===== src/rtl/input_capture_unit.sv =====
// Board-input front end: synchronised, debounced buttons capture the switch bus into an FWFT FIFO.
// Build option INPUT_DEBOUNCE_EN enables the per-button debouncers; otherwise presses are sync rising edges.
module input_capture_unit #(
  parameter int DATA_W      = 4,
  parameter int DEPTH       = 4,
  parameter int SYNC_STAGES = 2,
  parameter int DB_CYCLES   = 16
) (
  input  logic                   CLK,
  input  logic                   RST_N,
  input  logic [DATA_W-1:0]      input_signal,
  input  logic                   input_btn,
  input  logic                   output_btn,
  input  logic                   rd_en,
  output logic [DATA_W-1:0]      rd_data,
  output logic                   rd_valid,
  output logic [$clog2(DEPTH):0] fill_level,
  output logic                   overflow,
  output logic                   show_result,
  input  logic                   show_clr
);
  localparam int PW = $clog2(DEPTH);
  localparam int LW = PW + 1;
`ifdef INPUT_DEBOUNCE_EN
  localparam int ARM_N = SYNC_STAGES + DB_CYCLES;
`else
  localparam int ARM_N = SYNC_STAGES + 1 + 0 * DB_CYCLES;
`endif
  localparam int AW = $clog2(ARM_N + 1);

  logic [SYNC_STAGES-1:0] in_btn_sync;
  logic [SYNC_STAGES-1:0] out_btn_sync;
  logic [DATA_W-1:0]      sw_sync [SYNC_STAGES];
  logic [1:0]             btn_lvl;
  logic [DATA_W-1:0]      sw_lvl;
  logic [1:0]             press;
  logic [DATA_W-1:0]      push_data;

  always_ff @(posedge CLK or negedge RST_N) begin
    if (!RST_N) begin
      in_btn_sync  <= '0;
      out_btn_sync <= '0;
      for (int i = 0; i < SYNC_STAGES; i++) sw_sync[i] <= '0;
    end else begin
      in_btn_sync  <= {in_btn_sync[SYNC_STAGES-2:0], input_btn};
      out_btn_sync <= {out_btn_sync[SYNC_STAGES-2:0], output_btn};
      sw_sync[0]   <= input_signal;
      for (int i = 1; i < SYNC_STAGES; i++) sw_sync[i] <= sw_sync[i-1];
    end
  end

  assign btn_lvl = {out_btn_sync[SYNC_STAGES-1], in_btn_sync[SYNC_STAGES-1]};
  assign sw_lvl  = sw_sync[SYNC_STAGES-1];

  // A button held through reset must not count as a press: presses are ignored until the
  // synchronised level has been seen low for longer than the synchroniser's reset zeros last.
  logic [1:0]    armed;
  logic [AW-1:0] arm_cnt [2];

  always_ff @(posedge CLK or negedge RST_N) begin
    if (!RST_N) begin
      armed <= '0;
      for (int b = 0; b < 2; b++) arm_cnt[b] <= '0;
    end else begin
      for (int b = 0; b < 2; b++) begin
        if (!armed[b]) begin
          if (btn_lvl[b])
            arm_cnt[b] <= '0;
          else if (arm_cnt[b] == AW'(ARM_N - 1))
            armed[b] <= 1'b1;
          else
            arm_cnt[b] <= arm_cnt[b] + AW'(1);
        end
      end
    end
  end

`ifdef INPUT_DEBOUNCE_EN
  localparam int CW = $clog2(DB_CYCLES);
  localparam logic [1:0] ST_LOW    = 2'd0;
  localparam logic [1:0] ST_WAIT_H = 2'd1;
  localparam logic [1:0] ST_HIGH   = 2'd2;
  localparam logic [1:0] ST_WAIT_L = 2'd3;

  logic [1:0]    db_state [2];
  logic [CW-1:0] db_cnt   [2];
  logic [1:0]    db_done;

  always_comb begin
    db_done = '0;
    press   = '0;
    for (int b = 0; b < 2; b++) begin
      db_done[b] = (db_cnt[b] == CW'(DB_CYCLES - 1));
      press[b]   = (db_state[b] == ST_WAIT_H) && btn_lvl[b] && db_done[b] && armed[b];
    end
  end

  always_ff @(posedge CLK or negedge RST_N) begin
    if (!RST_N) begin
      for (int b = 0; b < 2; b++) begin
        db_state[b] <= ST_LOW;
        db_cnt[b]   <= '0;
      end
    end else begin
      for (int b = 0; b < 2; b++) begin
        case (db_state[b])
          ST_LOW: begin
            if (btn_lvl[b]) begin
              db_state[b] <= ST_WAIT_H;
              db_cnt[b]   <= '0;
            end
          end
          ST_WAIT_H: begin
            if (!btn_lvl[b]) begin
              db_state[b] <= ST_LOW;
              db_cnt[b]   <= '0;
            end else if (db_done[b]) begin
              db_state[b] <= ST_HIGH;
              db_cnt[b]   <= '0;
            end else begin
              db_cnt[b] <= db_cnt[b] + CW'(1);
            end
          end
          ST_HIGH: begin
            if (!btn_lvl[b]) begin
              db_state[b] <= ST_WAIT_L;
              db_cnt[b]   <= '0;
            end
          end
          default: begin
            if (btn_lvl[b]) begin
              db_state[b] <= ST_HIGH;
              db_cnt[b]   <= '0;
            end else if (db_done[b]) begin
              db_state[b] <= ST_LOW;
              db_cnt[b]   <= '0;
            end else begin
              db_cnt[b] <= db_cnt[b] + CW'(1);
            end
          end
        endcase
      end
    end
  end

  assign push_data = sw_lvl;
`else
  logic [1:0]        lvl_prev;
  logic [1:0]        press_p0;
  logic [DATA_W-1:0] sw_p0;

  always_ff @(posedge CLK or negedge RST_N) begin
    if (!RST_N) begin
      lvl_prev <= '0;
      press_p0 <= '0;
    end else begin
      lvl_prev <= btn_lvl;
      press_p0 <= btn_lvl & ~lvl_prev & armed;
    end
  end

  always_ff @(posedge CLK) sw_p0 <= sw_lvl;

  assign press     = press_p0;
  assign push_data = sw_p0;
`endif

  // FIFO: head_q mirrors the entry at rd_ptr so the head is visible without a read cycle.
  logic [DATA_W-1:0] mem [DEPTH];
  logic [PW-1:0]     wr_ptr;
  logic [PW-1:0]     rd_ptr;
  logic [PW-1:0]     next_rd;
  logic [LW-1:0]     count;
  logic [DATA_W-1:0] head_q;
  logic              do_pop;
  logic              do_push;

  assign next_rd = rd_ptr + PW'(1);
  assign do_pop  = rd_en && (count != '0);
  assign do_push = press[0] && ((count != LW'(DEPTH)) || do_pop);

  always_ff @(posedge CLK) begin
    if (do_push) mem[wr_ptr] <= push_data;
  end

  always_ff @(posedge CLK or negedge RST_N) begin
    if (!RST_N) begin
      wr_ptr      <= '0;
      rd_ptr      <= '0;
      count       <= '0;
      head_q      <= '0;
      overflow    <= 1'b0;
      show_result <= 1'b0;
    end else begin
      if (do_push) wr_ptr <= wr_ptr + PW'(1);
      if (do_pop)  rd_ptr <= next_rd;
      case ({do_push, do_pop})
        2'b10:   count <= count + LW'(1);
        2'b01:   count <= count - LW'(1);
        default: count <= count;
      endcase
      if (press[0] && !do_push) overflow <= 1'b1;
      if (do_push && ((count == '0) || (do_pop && (count == LW'(1)))))
        head_q <= push_data;
      else if (do_pop && (count > LW'(1)))
        head_q <= mem[next_rd];
      if (press[1])
        show_result <= 1'b1;
      else if (show_clr)
        show_result <= 1'b0;
    end
  end

  assign rd_data    = head_q;
  assign rd_valid   = (count != '0);
  assign fill_level = count;

endmodule


===== config.mk =====
export PLATFORM = ihp-sg13g2
export DESIGN_NAME = input_capture_unit
export DESIGN_NICKNAME = d
export VERILOG_FILES = /design/src/rtl/input_capture_unit.sv
export SDC_FILE = /design/constraint.sdc
export NUM_CORES = 1
export LEC_CHECK = 0
export BUFFER_PORTS_ARGS = -buffer_cell sg13g2_buf_4
export CAP_MARGIN = 30
export CORE_MARGIN = 30
export CORE_UTILIZATION = 45
export CTS_BUF_LIST = sg13g2_buf_2
export DETAILED_ROUTE_END_ITERATION = 16
export GPL_ROUTABILITY_DRIVEN = 0
export PLACE_DENSITY_LB_ADDON = 0.15
export SYNTH_ARGS = -nofsm -noshare
export SYNTH_HDL_FRONTEND = slang
export SYNTH_SLANG_ARGS = --single-unit

===== constraint.sdc =====
create_clock -name CLK -period 2.7 [get_ports CLK]
set_input_delay 0.405 -clock CLK [delete_from_list [all_inputs] [get_ports CLK]]
set_output_delay 0.405 -clock CLK [all_outputs]
set_load 0.01 [all_outputs]

# Yosys cells after proc, flatten, opt, wreduce, memory -nomap -nowiden
# Memory sizes are Yosys's and may differ from the RTL's.
# Index checks and enable logic that the tools add are counted.
# Widths: inputs -> output; s select.
# word_totals
ram_bits	16
output_inout_bits	10
regBits	39
n_memories	1
wordCells	70
in_bits	10
# classes
addsub	6
n_reduce_logical	16
n_bitwise	5
n_mux	17
magnitude_cmp	1
n_eq_ne	8
# mem_list
name	words	width	read_ports	rd_ports_with_merged_regs	wr	line	rtl
mem	4	4	1	0	1	169	logic [DATA_W-1:0] mem [DEPTH];
# op_table
op	n
$mux 1	10
$add 2x1->2 const B	4
$mux 2	4
$mux 4	2
$eq 2x2->1 const B	3
$logic_and 1x1->1	6
$pmux 3 s2	1
$reduce_bool 2->1	3
$and 2x2->2	2
$ne 2x2->1 const B	2
$reduce_and 2->1	2
$add 3x1->3 const B	1
$eq 3x1->1 const B	1
$gt 3x1->1 const B	1
$logic_not 3->1	1
$ne 3x3->1 const B	1
$reduce_bool 3->1	1
$sub 3x1->3 const B	1
$eq 2x1->1 const B	1
$logic_or 1x1->1	2
$not 1->1	2
$not 2->2	1
$logic_not 1->1	1

# Logic depth before layout (Yosys ltp)
# Gate-level depths: netlist (run 1).
# depth
word_depth	6
ltp_mapped	5
ltp_nobuf	4

# Worst setup path after synthesis (run 1)
# Ideal clock, no wire load.
# synth_timing
path_type	input port to flip-flop
start	input rd_en
end	memory mem[0][0]
arrival_ps	1205
path_buffers	1
cell_stages	5
setup_slack_ps	1373
t_required_ps	2578
setup_ps	122
cell_sequence	buf_4 -> nand2b_1 -> o21ai_1 -> nand3b_1 -> mux2_1
# synth_between
elab_chain_cells	5
# synth_rtl
item	line	rtl
from (decl)	14	input logic rd_en,
$logic_and 1x1->1	179	assign do_pop = rd_en && (count != '0);
$logic_or 1x1->1	180	assign do_push = press[0] && ((count != LW'(DEPTH)) || do_pop);
$logic_and 1x1->1	180	
$mux 1	183	if (do_push) mem[wr_ptr] <= push_data;
$mux 1 (not written as such)	183	
to (decl)	169	
# No other way between the ends.

# Worst setup path after layout (run 1)
# layout_timing
start	register count[2], in the netlist fill_level[2]
end	output rd_valid
# layout_between
elab_chain_cells	1
# layout_rtl
item	line	rtl
from (decl)	173	logic [LW-1:0] count;
from (signal assigned)	198	2'b10: count <= count + LW'(1);
from (signal assigned)	199	2'b01: count <= count - LW'(1);
from (signal assigned)	200	default: count <= count;
$reduce_bool 3->1	215	assign rd_valid = (count != '0);
to (decl)	16	output logic rd_valid,
# No other way between the ends.

==> summary.json, run 1 <==
{
  "clk-insertion-delay-late_ps": 270,
  "synth_top_cell_area_share_pct": 67.2,
  "worst_hold_slack_ps": 190,
  "wire_length_per_cell_after_detailed_routing_um": 27.3,
  "cts_tree": "built",
  "clockRootBuffer": "buf_2",
  "number_of_hold_repair_buffers_added_at_the_cts_stage": 0,
  "synth_cell_type_count": 25,
  "synthesis.area_per_instance_um2": 25.2,
  "totalNegativeSetupSlack_ps": 0,
  "synth_flop_cell": "dfrbpq_1",
  "ir_drop_worst_case_vdd_mv": 3.41,
  "floorplan.die_area_um2": 23800,
  "placedInstanceArea_um2": 4440,
  "drv.max_cap_violation_count": 0,
  "drt_pass1_iterations": 4,
  "hold_path_end": "push_data[0]",
  "clock_sinks": 55,
  "yosys_warnings": 1,
  "dpl_ws_ps": 1250,
  "critical_path.startpoint_type": "flop",
  "dpl.hpwl_mm": 4.30,
  "timing.final.crit_period_ps": 1320,
  "core_area_um2": 8530,
  "worstMarginPinSlew_ps": 362,
  "cts-htree-levels": 3,
  "max_fanout_violation_count": 0,
  "num_tap_cells": 0,
  "worst_slack_ps": 1380,
  "chipHeight_um": 154,
  "detailroute.wirelength.metal4_um": 164,
  "first_global_vias": 1389,
  "setup.worst_path.class": "flop to output port",
  "worst-endpoint-arrival_ps": 920,
  "area.growth.synth_to_final_pct": 12.8,
  "gr-usage-all-layers_pct": 3.53,
  "timing.final.crit_share_pct": 49.0,
  "grt_pass1_wl_mm": 9.13,
  "drive_above_1_share_pct": 15.1,
  "remaining_drc_errors": 0,
  "critical_path.cell_chain": "buf_1 -> inv_1 -> nand2b_1 -> buf_4",
  "worst-r2r-cell-count": 4,
  "worstHoldStart": "sw_lvl[0]",
  "nets": 223,
  "worstPathMaxFanout": 8,
  "status": "finished, final reports clean",
  "critPathCaptureType": "output port",
  "synth_top_cell_by_area": "dfrbpq_1",
  "vias": 1327,
  "synth.cells.most_frequent": "55 x dfrbpq_1, 21 x mux2_1, 9 x a21o_1, 9 x nor2_1, 7 x a21oi_1",
  "drtIter0Drc": 53,
  "critPathRequiredTime_ps": 2300,
  "start_util_pct": 47.0,
  "cts_setup_buffers": 0,
  "power_density_nw_per_um2": 475,
  "synth_seq_cells": 55,
  "place.port_buffers": 19,
  "global_route.overflow_total": 0,
  "fin_skew_ps": 10.2,
  "r2r_end": "mem[0][0]",
  "routed-wl-metal3_mm": 2.48,
  "layout.filler_cells": 437,
  "worst_path_largest_cell_delay_ps": 210,
  "diodes": 0,
  "ioPinCount": 20,
  "unrepaired_setup_endpoints_after_global_routing": "no",
  "detail_route.wirelength.metal2_mm": 3.13,
  "critical_path.reg2reg.startpoint": "fill_level[0]",
  "synth_seq_area_share_pct": 67.2,
  "die_w_um": 154,
  "setup_viol_count_final": 0,
  "slew_limit_headroom_pct": 85.6,
  "post-synth-top-count-cell": "dfrbpq_1",
  "timing_hold_violations_final": 0,
  "post_synth_instance_area_um2": 4010,
  "min-delay-path-class": "flop to flop",
  "route.detailed.vias_per_inst": 6.26,
  "rows": 24,
  "maximum_number_of_pins_on_one_net_before_global_route_repair": 9,
  "report.final.slew_viol_count": 0,
  "worstHoldPathCells": 0,
  "cts_max_path_buffers": 2,
  "leakagePower_nw": 280,
  "final_design_area_no_fill_um2": 4520,
  "drt_wl_total_mm": 5.78,
  "final_antenna_net_count": 0,
  "post_cts_resized": 0,
  "critical-path-slowest-cell": "dfrbpq_1",
  "cts_buffers": 9,
  "path_clk_slew_ps": 80,
  "setup.reg_to_reg.worst_slack_ps": 1450,
  "achievable_frequency_mhz": 756,
  "grt_antenna_before_repair": 0,
  "final_core_util_pct": 53.0,
  "synth_cells": 159,
  "ys_top_cells_by_area": "dfrbpq_1 67%, mux2_1 9.5%, mux4_1 3.8%"
}
cell usage in the layout (no fill, tap or decap), types with 7 or more instances in the layout:
cell and n:
dfrbpq_1 55, mux2_1 21, tiehi 20, buf_4 19, nor2_1 9, a21o_1 9, buf_2 9, buf_1 9
a21oi_1 7
routing by layer:
metal / GRT usage [%] / share of wire [%] / up-vias
Metal3: 5.52 / 43 / 39
Metal1: - / - / 685
Metal2: 8.93 / 54 / 601
Metal4: 0.0760 / 2.8 / 2
Metal5: 0 / 0.22 / -
final cells by class:
class	instances	area, um2	area share (%)
flip-flops and latches	55	2690	59.6
multi-input cells	94	1230	27.2
repair buffers	28	341	7.54
tie cells	20	145	3.21
clock buffers	9	81.6	1.81
inverters	5	27.2	0.602
clock inverters	1	5.44	0.120
worst max-delay path: cells and delay by family, from the launching register on:
kind                   cells  cell delay (ps)
and+or+nand+nor            1               80
buffers and inverters      3              350
DFF                        1              210
kinds of logic after synthesis:
logic type	after synthesis	share of synthesized area, %
multiplexers	25	13.3
buffers and inverters	9	2.04
other	1	0.181
AO/OA/AOI/OAI	23	6.15
XOR/XNOR	4	1.45
AND/OR/NAND/NOR	42	9.72
flip-flops	55	67.2
per-stage QoR:
step | total power [mW] | instances
after floorplan | 1.79 | 178
after global placement | 1.92 | 202
after detailed placement | 1.94 | 202
after CTS | 2.17 | 212
after global routing | 2.24 | 212
final | 2.15 | 212
registers in the layout, summed over array words and instances, names as in the netlist:
register,flops
fill_level,3
show_result,1
sw_sync,4
wr_ptr,2
rd_ptr,2
sw_lvl,4
rd_data,4
arm_cnt,4
press,2
armed,2
mem,16
lvl_prev,2
out_btn_sync,2
push_data,4
overflow,1
in_btn_sync,2
where the power goes:
part	switching, mW	internal [mW]	total [mW]
Sequential	0.108	1.37	1.47
Clock	0.164	0.0676	0.231
Combinational	0.161	0.281	0.442
Total	0.433	1.71	2.15
worst max path at each step:
stage,from,endpoint
floorplan,rd_en,mem[0][0]
global placement,rd_en,mem[0][2]
detailed placement,rd_en,mem[0][0]
CTS,fill_level[0],rd_valid
global route,fill_level[2],rd_valid
finish,fill_level[2],rd_valid
Note: power is estimated with default switching activity, not from simulation.
==> run 2: changes to the inputs <==
Settings changed: ABC_AREA from default to 1.
Clock period 2.7 ns to 1.25 ns, I/O delays scaled along.
==> run 2 against run 1 <==
  * Total power up 120%
  * Cell area grew 2.5%
  * First-iteration DRC count rose by 1.9%
  * Worst setup slack worse by 1200 ps
  * Synthesized cell count is 33% higher
  * Global-route usage fell by 0.13 points
  * Critical path depth grew 2
  * Combinational power up 120%
  * Via count up 9.6%
  * Die area is essentially flat
  * Largest cell class unchanged
  * Routed wire length decreased by 6.0%
  * Sequential power up 120%
==> summary.json, run 2 <==
{
  "drtIter0Drc": {"value": 54, "change": "+1.9%"},
  "power_density": {"value": 1020, "unit": "nW/um2", "change": "+120%"},
  "worstHoldStart": "show_clr",
  "remaining_drc_errors": {"value": 0, "change": "unchanged"},
  "largest_reg_flops": {"value": 16, "change": "unchanged"},
  "die_w": {"value": 154, "unit": "um", "change": "about the same"},
  "cts_buffers": {"value": 9, "change": "unchanged"},
  "vias": {"value": 1454, "change": "+9.6%"},
  "critical_path.reg2reg.startpoint": "fill_level[1]",
  "drv.max_cap_violation_count": {"value": 0, "change": "unchanged"},
  "cts_tree": "built",
  "route.detailed.vias_per_inst": {"value": 5.39, "change": "-14%"},
  "critPathTopFamily": "simple AND/OR/NAND/NOR gates",
  "nets": {"value": 281, "change": "+26%"},
  "setup.worst_path.class": "flop to flop",
  "status": "finished, final reports clean",
  "synth_flop_cell": "dfrbpq_1",
  "post-synth-top-count-cell": "dfrbpq_1",
  "cts_max_path_buffers": {"value": 2, "change": "unchanged"},
  "synth_top_cell_area_share": {"value": 67.1, "unit": "%", "change": "about the same"},
  "ioPinCount": {"value": 20, "change": "unchanged"},
  "seqCellArea": {"value": 2690, "unit": "um2", "change": "unchanged"},
  "r2r_end": "fill_level[0]",
  "drt_pass1_iterations": {"value": 4, "change": "unchanged"},
  "layout.cells.most_common_list": "55 x dfrbpq_1, 50 x nand2_1, 24 x inv_1",
  "report.final.slew_viol_count": {"value": 0, "change": "unchanged"},
  "placedInstanceArea": {"value": 4450, "unit": "um2", "change": "+0.33%"},
  "detail_route.wirelength.metal2": {"value": 3.05, "unit": "mm", "change": "-2.4%"},
  "wire_length_per_cell_after_detailed_routing": {"value": 20.1, "unit": "um", "change": "-26%"},
  "worst_slack": {"value": 209, "unit": "ps", "change": "-1170 ps"},
  "largest-register": "mem",
  "hold_path_end": "show_result",
  "clockRootBuffer": "buf_2",
  "worstHoldPathCells": {"value": 3, "change": "+3"},
  "critical_path.cell_chain": "nor2_2 -> a21oi_2 -> buf_1 -> nand2_1 -> nand2_2 -> xor2_1",
  "maximum_number_of_pins_on_one_net_before_global_route_repair": {"value": 9, "change": "unchanged"},
  "rows": {"value": 24, "change": "unchanged"},
  "critPathCaptureType": "flop",
  "critical_path.startpoint_type": "flop",
  "final_antenna_net_count": {"value": 0, "change": "unchanged"},
  "ys_top_cells_by_area": "dfrbpq_1 67%, nand2_1 9.0%, o21ai_1 5.0%",
  "final_design_area_no_fill": {"value": 4640, "unit": "um2", "change": "+2.5%"},
  "global_route.overflow_total": {"value": 0, "change": "unchanged"},
  "synth_cell_type_count": {"value": 20, "change": "-20%"},
  "critical-path-slowest-cell": "dfrbpq_1",
  "path_clk_slew": {"value": 80, "unit": "ps", "change": "about the same"},
  "cts-htree-levels": {"value": 3, "change": "unchanged"},
  "worst_path_largest_cell_delay": {"value": 250, "unit": "ps", "change": "+40 ps"},
  "gr-usage-all-layers": {"value": 3.40, "unit": "%", "change": "-0.13 points"},
  "dpl.hpwl": {"value": 4.32, "unit": "mm", "change": "+0.51%"},
  "multi_input_comb_area": {"value": 1140, "unit": "um2", "change": "-7.5%"},
  "place.port_buffers": {"value": 19, "change": "unchanged"},
  "worstMarginPinSlew": {"value": 280, "unit": "ps", "change": "-82.4 ps"},
  "routed-wl-metal3": {"value": 2.36, "unit": "mm", "change": "-4.8%"},
  "highest-signal-layer": "Metal4",
  "final_common_cell": "dfrbpq_1",
  "core_area": {"value": 8530, "unit": "um2", "change": "unchanged"},
  "setup.reg_to_reg.worst_slack": {"value": 210, "unit": "ps", "change": "-1240 ps"},
  "synth_top_cell_by_area": "dfrbpq_1",
  "post_synth_instance_area": {"value": 4010, "unit": "um2", "change": "about the same"},
  "area.growth.synth_to_final_pct": 15.5,
  "timing_hold_violations_final": {"value": 0, "change": "unchanged"},
  "setup_viol_count_final": {"value": 0, "change": "unchanged"},
  "timing.final.crit_share_pct": 83.3,
  "num_tap_cells": {"value": 0, "change": "unchanged"},
  "drive_above_1_share": {"value": 15.9, "unit": "%", "change": "+0.83 points"},
  "slew_limit_headroom": {"value": 88.8, "unit": "%", "change": "+3.3 points"},
  "leakagePower": {"value": 270, "unit": "nW", "change": "-3.6%"},
  "worstPathMaxFanout": {"value": 8, "change": "unchanged"},
  "layout.filler_cells": {"value": 463, "change": "+5.9%"},
  "diodes": {"value": 0, "change": "unchanged"},
  "clock_sinks": {"value": 55, "change": "unchanged"},
  "design_power_total": {"value": 4.73, "unit": "mW", "change": "+120%"},
  "floorplan.die_area": {"value": 23900, "unit": "um2", "change": "about the same"},
  "synthesis.area_per_instance": {"value": 19.0, "unit": "um2", "change": "-25%"},
  "grt_pass1_wl": {"value": 9.01, "unit": "mm", "change": "-1.3%"},
  "cts_setup_buffers": {"value": 0, "change": "unchanged"},
  "min-delay-path-class": "input pin to flop",
  "post_cts_resized": {"value": 0, "change": "unchanged"},
  "critPathRequiredTime": {"value": 1380, "unit": "ps", "change": "-920 ps"},
  "synth.cells.most_frequent": "55 x dfrbpq_1, 50 x nand2_1, 23 x inv_1, 22 x o21ai_1, 21 x nand3_1",
  "drt_wl_total": {"value": 5.44, "unit": "mm", "change": "-6.0%"},
  "unrepaired_setup_endpoints_after_global_routing": "no",
  "yosys_warnings": {"value": 1, "change": "unchanged"},
  "clk-insertion-delay-late": {"value": 260, "unit": "ps", "change": "about the same"},
  "chipHeight": {"value": 154, "unit": "um", "change": "about the same"},
  "ir_drop_worst_case_vdd": {"value": 9.21, "unit": "mV", "change": "+170%"},
  "start_util": {"value": 47.0, "unit": "%", "change": "about the same"},
  "worst-r2r-cell-count": {"value": 6, "change": "+2"},
  "synth_seq_area_share": {"value": 67.1, "unit": "%", "change": "about the same"},
  "dpl_ws": {"value": 260, "unit": "ps", "change": "-993 ps"},
  "first_global_vias": {"value": 1518, "change": "+9.3%"},
  "totalNegativeSetupSlack": {"value": 0, "unit": "ps", "change": "unchanged"},
  "synth_cells": {"value": 211, "change": "+33%"},
  "timing.final.crit_period_ps": 1040,
  "achievable_frequency_mhz": 960,
  "critPathBufInv": {"value": 1, "change": "-2"},
  "max_fanout_violation_count": {"value": 0, "change": "unchanged"},
  "worst-endpoint-arrival": {"value": 1180, "unit": "ps", "change": "+260 ps"},
  "fin_skew": {"value": 12.5, "unit": "ps", "change": "+2.26 ps"},
  "synth_seq_cells": {"value": 55, "change": "unchanged"},
  "detailroute.wirelength.metal4": {"value": 27, "unit": "um", "change": "-84%"},
  "grt_antenna_before_repair": {"value": 0, "change": "unchanged"}
}
-- run 2: cell types whose count changed after synthesis, sizes merged, moves of 8 or more --
cell	before	now
mux2	21	2
inv	5	25
nand2	6	57
nand3	1	21
a21o	9	1
o21ai	6	22
-- run 2: timing repair --
item / 4_1_cts / 5_1_grt
endpoints found under the hold margin: 2 / 4
hold buffers: 2 / 4
endpoints found under the setup margin: 0 / 0
-- run 2: worst max-delay path by stage --
stage,start,endpoint,slack (ps),cells past startpoint
after global routing,fill_level[1],fill_level[0],100,6
after floorplan,fill_level[0],mem[0][0],380,5
after detailed placement,fill_level[0],fill_level[0],260,6
after global placement,fill_level[1],fill_level[0],260,6
final,fill_level[1],fill_level[0],210,6
after CTS,fill_level[1],fill_level[0],210,6
-- run 2: report_power, final --
| group | switching, mW | internal, mW |
|---|---|---|
| Sequential | 0.214 | 3.06 |
| Clock | 0.329 | 0.146 |
| Combinational | 0.544 | 0.441 |
-- run 2: layout make-up --
type / count / share of cell area (%)
Inverter: 25 / 3.17
Sequential cell: 55 / 58.1
Timing Repair Buffer: 32 / 9.20
Clock buffer: 9 / 1.76
Tie cell: 20 / 3.13
Clock inverter: 1 / 0.117
Multi-Input combinational cell: 128 / 24.5
-- run 2: cells by family (layout without fill, tap and decap cells) --
kind of cell	count (synthesis)	in the layout	synth area share, %
XOR/XNOR	4	4	1.45
AND/OR/NAND/NOR	95	95	19.6
AO/OA/AOI/OAI	27	27	6.33
buffers and inverters	27	67	4.39
flip-flops	55	55	67.1
multiplexers	2	2	0.904
other	1	20	0.181
-- run 2: metal layers --
metal   vias up  GRT usage [%]
Metal5        -              0
Metal4        0              0
Metal3        8           5.34
Metal2      628           8.64
Metal1      818              -
-- run 2: worst reg2reg max path, stage by stage, from the launching register on --
cell	delay, ps
dfrbpq_1	250
nor2_2	100
a21oi_2	100
buf_1	170
nand2_1	110
nand2_2	60
xor2_1	120
-- run 2: stage by stage --
step | instances | hold WS (ps) | utilization [%]
6_report | 270 | 134 | 54.3
5_1_grt | 270 | 96.7 | 54.3
4_1_cts | 266 | 2.97 | 53.6
3_5_place_dp | 254 | 184 | 52.1
3_3_place_gp | 254 | 184 | 52.1
2_1_floorplan | 230 | 184 | -
==> run 3: changes to the inputs <==
Settings changed: ABC_AREA 1 to 0.
Clock period 1.25 ns to 1.1 ns, I/O delays scaled along.
==> run 3 against run 2 <==
  * Utilization increased by 2.3 points
  * Cell area is 4.1% higher
  * Clock skew decreased by 2.3 ps
  * Die area barely moved
  * Count of clock-buffer cells in the layout up 6
  * First-iteration DRC count is 46% higher
  * Combinational power rose by 21%
  * Fmax up 2.1%
  * Global-route usage increased by 0.19 points
  * Worst setup slack got worse by 130 ps
  * Sequential cell count is the same
  * Largest cell class unchanged
  * Clock power grew 42%
  * Critical endpoint is now mem[3][0]
==> summary.json, run 3 (synthesized netlist as in run 1, its figures left out) <==
{
  "status": "finished, final reports clean",
  "routed-wl-metal3": {"value": 2.45, "unit": "mm", "change": "+3.9%"},
  "worst-endpoint-arrival": {"value": 1170, "unit": "ps", "change": "about the same"},
  "vias": {"value": 1359, "change": "-6.5%"},
  "drv.max_cap_violation_count": {"value": 0, "change": "unchanged"},
  "drt_wl_total": {"value": 5.97, "unit": "mm", "change": "+9.7%"},
  "ioPinCount": {"value": 20, "change": "unchanged"},
  "final_antenna_net_count": {"value": 0, "change": "unchanged"},
  "critical_path.startpoint_type": "flop",
  "dpl.hpwl": {"value": 4.59, "unit": "mm", "change": "+6.3%"},
  "cts_tree": "built",
  "clock_sinks": {"value": 55, "change": "unchanged"},
  "power_density": {"value": 1130, "unit": "nW/um2", "change": "+11%"},
  "rows": {"value": 24, "change": "unchanged"},
  "place.port_buffers": {"value": 19, "change": "unchanged"},
  "wire_length_per_cell_after_detailed_routing": {"value": 25.3, "unit": "um", "change": "+26%"},
  "area.growth.synth_to_final_pct": 20.4,
  "largest-register": "mem",
  "detail_route.wirelength.metal2": {"value": 3.35, "unit": "mm", "change": "+9.6%"},
  "chipHeight": {"value": 154, "unit": "um", "change": "about the same"},
  "report.final.slew_viol_count": {"value": 0, "change": "unchanged"},
  "num_tap_cells": {"value": 0, "change": "unchanged"},
  "totalNegativeSetupSlack": {"value": 0, "unit": "ps", "change": "unchanged"},
  "gr-usage-all-layers": {"value": 3.59, "unit": "%", "change": "+0.19 points"},
  "cts_setup_buffers": {"value": 0, "change": "unchanged"},
  "max_fanout_violation_count": {"value": 0, "change": "unchanged"},
  "diodes": {"value": 0, "change": "unchanged"},
  "detailroute.wirelength.metal4": {"value": 169, "unit": "um", "change": "+530%"},
  "cts_buffers": {"value": 9, "change": "unchanged"},
  "timing_hold_violations_final": {"value": 0, "change": "unchanged"},
  "cts_max_path_buffers": {"value": 2, "change": "unchanged"},
  "final_common_cell": "dfrbpq_1",
  "worst_hold_slack": {"value": 94.4, "unit": "ps", "change": "-39.6 ps"},
  "critPathRequiredTime": {"value": 1250, "unit": "ps", "change": "-130 ps"},
  "setup_viol_count_final": {"value": 0, "change": "unchanged"},
  "clk-insertion-delay-late": {"value": 270, "unit": "ps", "change": "about the same"},
  "achievable_frequency": {"value": 980, "unit": "MHz", "change": "+2.1%"},
  "ir_drop_worst_case_vdd": {"value": 6.60, "unit": "mV", "change": "-28%"},
  "layout.cells.most_common_list": "53 x dfrbpq_1, 21 x mux2_1, 20 x tiehi",
  "grt_antenna_before_repair": {"value": 0, "change": "unchanged"},
  "die_w": {"value": 154, "unit": "um", "change": "about the same"},
  "unrepaired_setup_endpoints_after_global_routing": "no",
  "floorplan.die_area": {"value": 23800, "unit": "um2", "change": "about the same"},
  "worstPathMaxFanout": {"value": 4, "change": "-4"},
  "drive_above_1_share": {"value": 20.3, "unit": "%", "change": "+4.4 points"},
  "critPathCaptureType": "flop",
  "path_clk_slew": {"value": 80, "unit": "ps", "change": "about the same"},
  "nets": {"value": 241, "change": "-14%"},
  "route.detailed.vias_per_inst": {"value": 5.76, "change": "+6.9%"},
  "clockRootBuffer": "buf_2",
  "maximum_number_of_pins_on_one_net_before_global_route_repair": {"value": 9, "change": "unchanged"},
  "drtIter0Drc": {"value": 79, "change": "+46%"},
  "global_route.overflow_total": {"value": 0, "change": "unchanged"},
  "largest_reg_flops": {"value": 16, "change": "unchanged"},
  "setup.worst_path.class": "flop to flop",
  "remaining_drc_errors": {"value": 0, "change": "unchanged"},
  "worstMarginPinSlew": {"value": 265, "unit": "ps", "change": "-15.3 ps"},
  "timing.final.crit_share": {"value": 92.7, "unit": "%", "change": "+9.4 points"},
  "leakagePower": {"value": 263, "unit": "nW", "change": "-2.5%"},
  "timing.final.crit_period": {"value": 1020, "unit": "ps", "change": "-21.2 ps"},
  "min-delay-path-class": "input pin to async pin",
  "slew_limit_headroom": {"value": 89.4, "unit": "%", "change": "+0.61 points"},
  "drt_pass1_iterations": {"value": 4, "change": "unchanged"},
  "grt_pass1_wl": {"value": 9.46, "unit": "mm", "change": "+5.0%"},
  "cts-htree-levels": {"value": 3, "change": "unchanged"},
  "first_global_vias": {"value": 1489, "change": "-1.9%"},
  "core_area": {"value": 8530, "unit": "um2", "change": "unchanged"},
  "start_util": {"value": 47.0, "unit": "%", "change": "about the same"},
  "fin_skew": {"value": 10.2, "unit": "ps", "change": "-2.31 ps"}
}
-- run 3: changes by cell type in the layout (fill, tap and decap cells not counted), moves of 6 or more --
cell / delta
buf_1: +8
buf_2: +9
and2_1: +6
o21ai_1: -16
inv_1: -18
nand3_1: -20
nand2_1: -44
a21o_1: +8
mux2_1: +19
nand2_2: -7
nor2b_1: +6
-- run 3: worst paths after layout --
path	from	end	slack, ps	cells after the start
worst max register to register	fill_level[0]	mem[3][0]	80	6
max in group asynchronous	RST_N	sw_lvl[2]	720	2
worst min-delay path	RST_N	out_btn_sync[0]	90	1
min in group CLK	show_clr	show_result	110	3
worst min register to register	sw_lvl[1]	push_data[1]	200	0
worst max-delay path	fill_level[0]	mem[3][0]	80	6
-- run 3: what timing repair did --
action                                  CTS  global route
hold buffers                              6             0
hold endpoints to repair                  6             0
gates resized for setup                   0             3
endpoints found under the setup margin    0             4
-- run 3: cell type report --
| type | count | area (um2) |
|---|---|---|
| inverters | 5 | 27.2 |
| clock inverters | 1 | 5.44 |
| flip-flops and latches | 55 | 2700 |
| tie cells | 20 | 145 |
| clock buffers | 15 | 136 |
| fillers | 438 | 3710 |
| multi-input cells | 94 | 1230 |
| repair buffers | 46 | 582 |
-- run 3: routing by layer --
| layer | track usage (%) | share of wire, % | vias to the layer above |
|---|---|---|---|
| Metal1 | - | - | 731 |
| Metal2 | 9.34 | 56 | 596 |
| Metal3 | 5.37 | 41 | 32 |
| Metal4 | 0.114 | 2.8 | 0 |
| Metal5 | 0 | 0 | - |
-- run 3: per-stage QoR --
step	cells	power, mW	worst slack [ps]	util (%)	area [um2]
floorplan	178	4.39	-28.1	-	4150
global placement	214	4.79	101	53.7	4580
detailed placement	214	4.85	43.4	53.7	4580
CTS	236	5.52	39.6	56.5	4820
global route	236	5.71	6.07	56.6	4830
finish	236	5.47	80.0	56.6	4830
-- run 3: worst max-delay path, stage by stage (launching register included) --
cell and delay (ps):
dfrbpq_2 210, or2_1 140, o21ai_1 150, buf_1 130, nor3_2 50, buf_8 90
mux2_1 130
-- run 3: report_power, final --
| part | switching (mW) | total, mW | internal, mW |
|---|---|---|---|
| logic | 0.430 | 1.19 | 0.760 |
| clock network | 0.404 | 0.673 | 0.268 |
| registers | 0.248 | 3.60 | 3.36 |
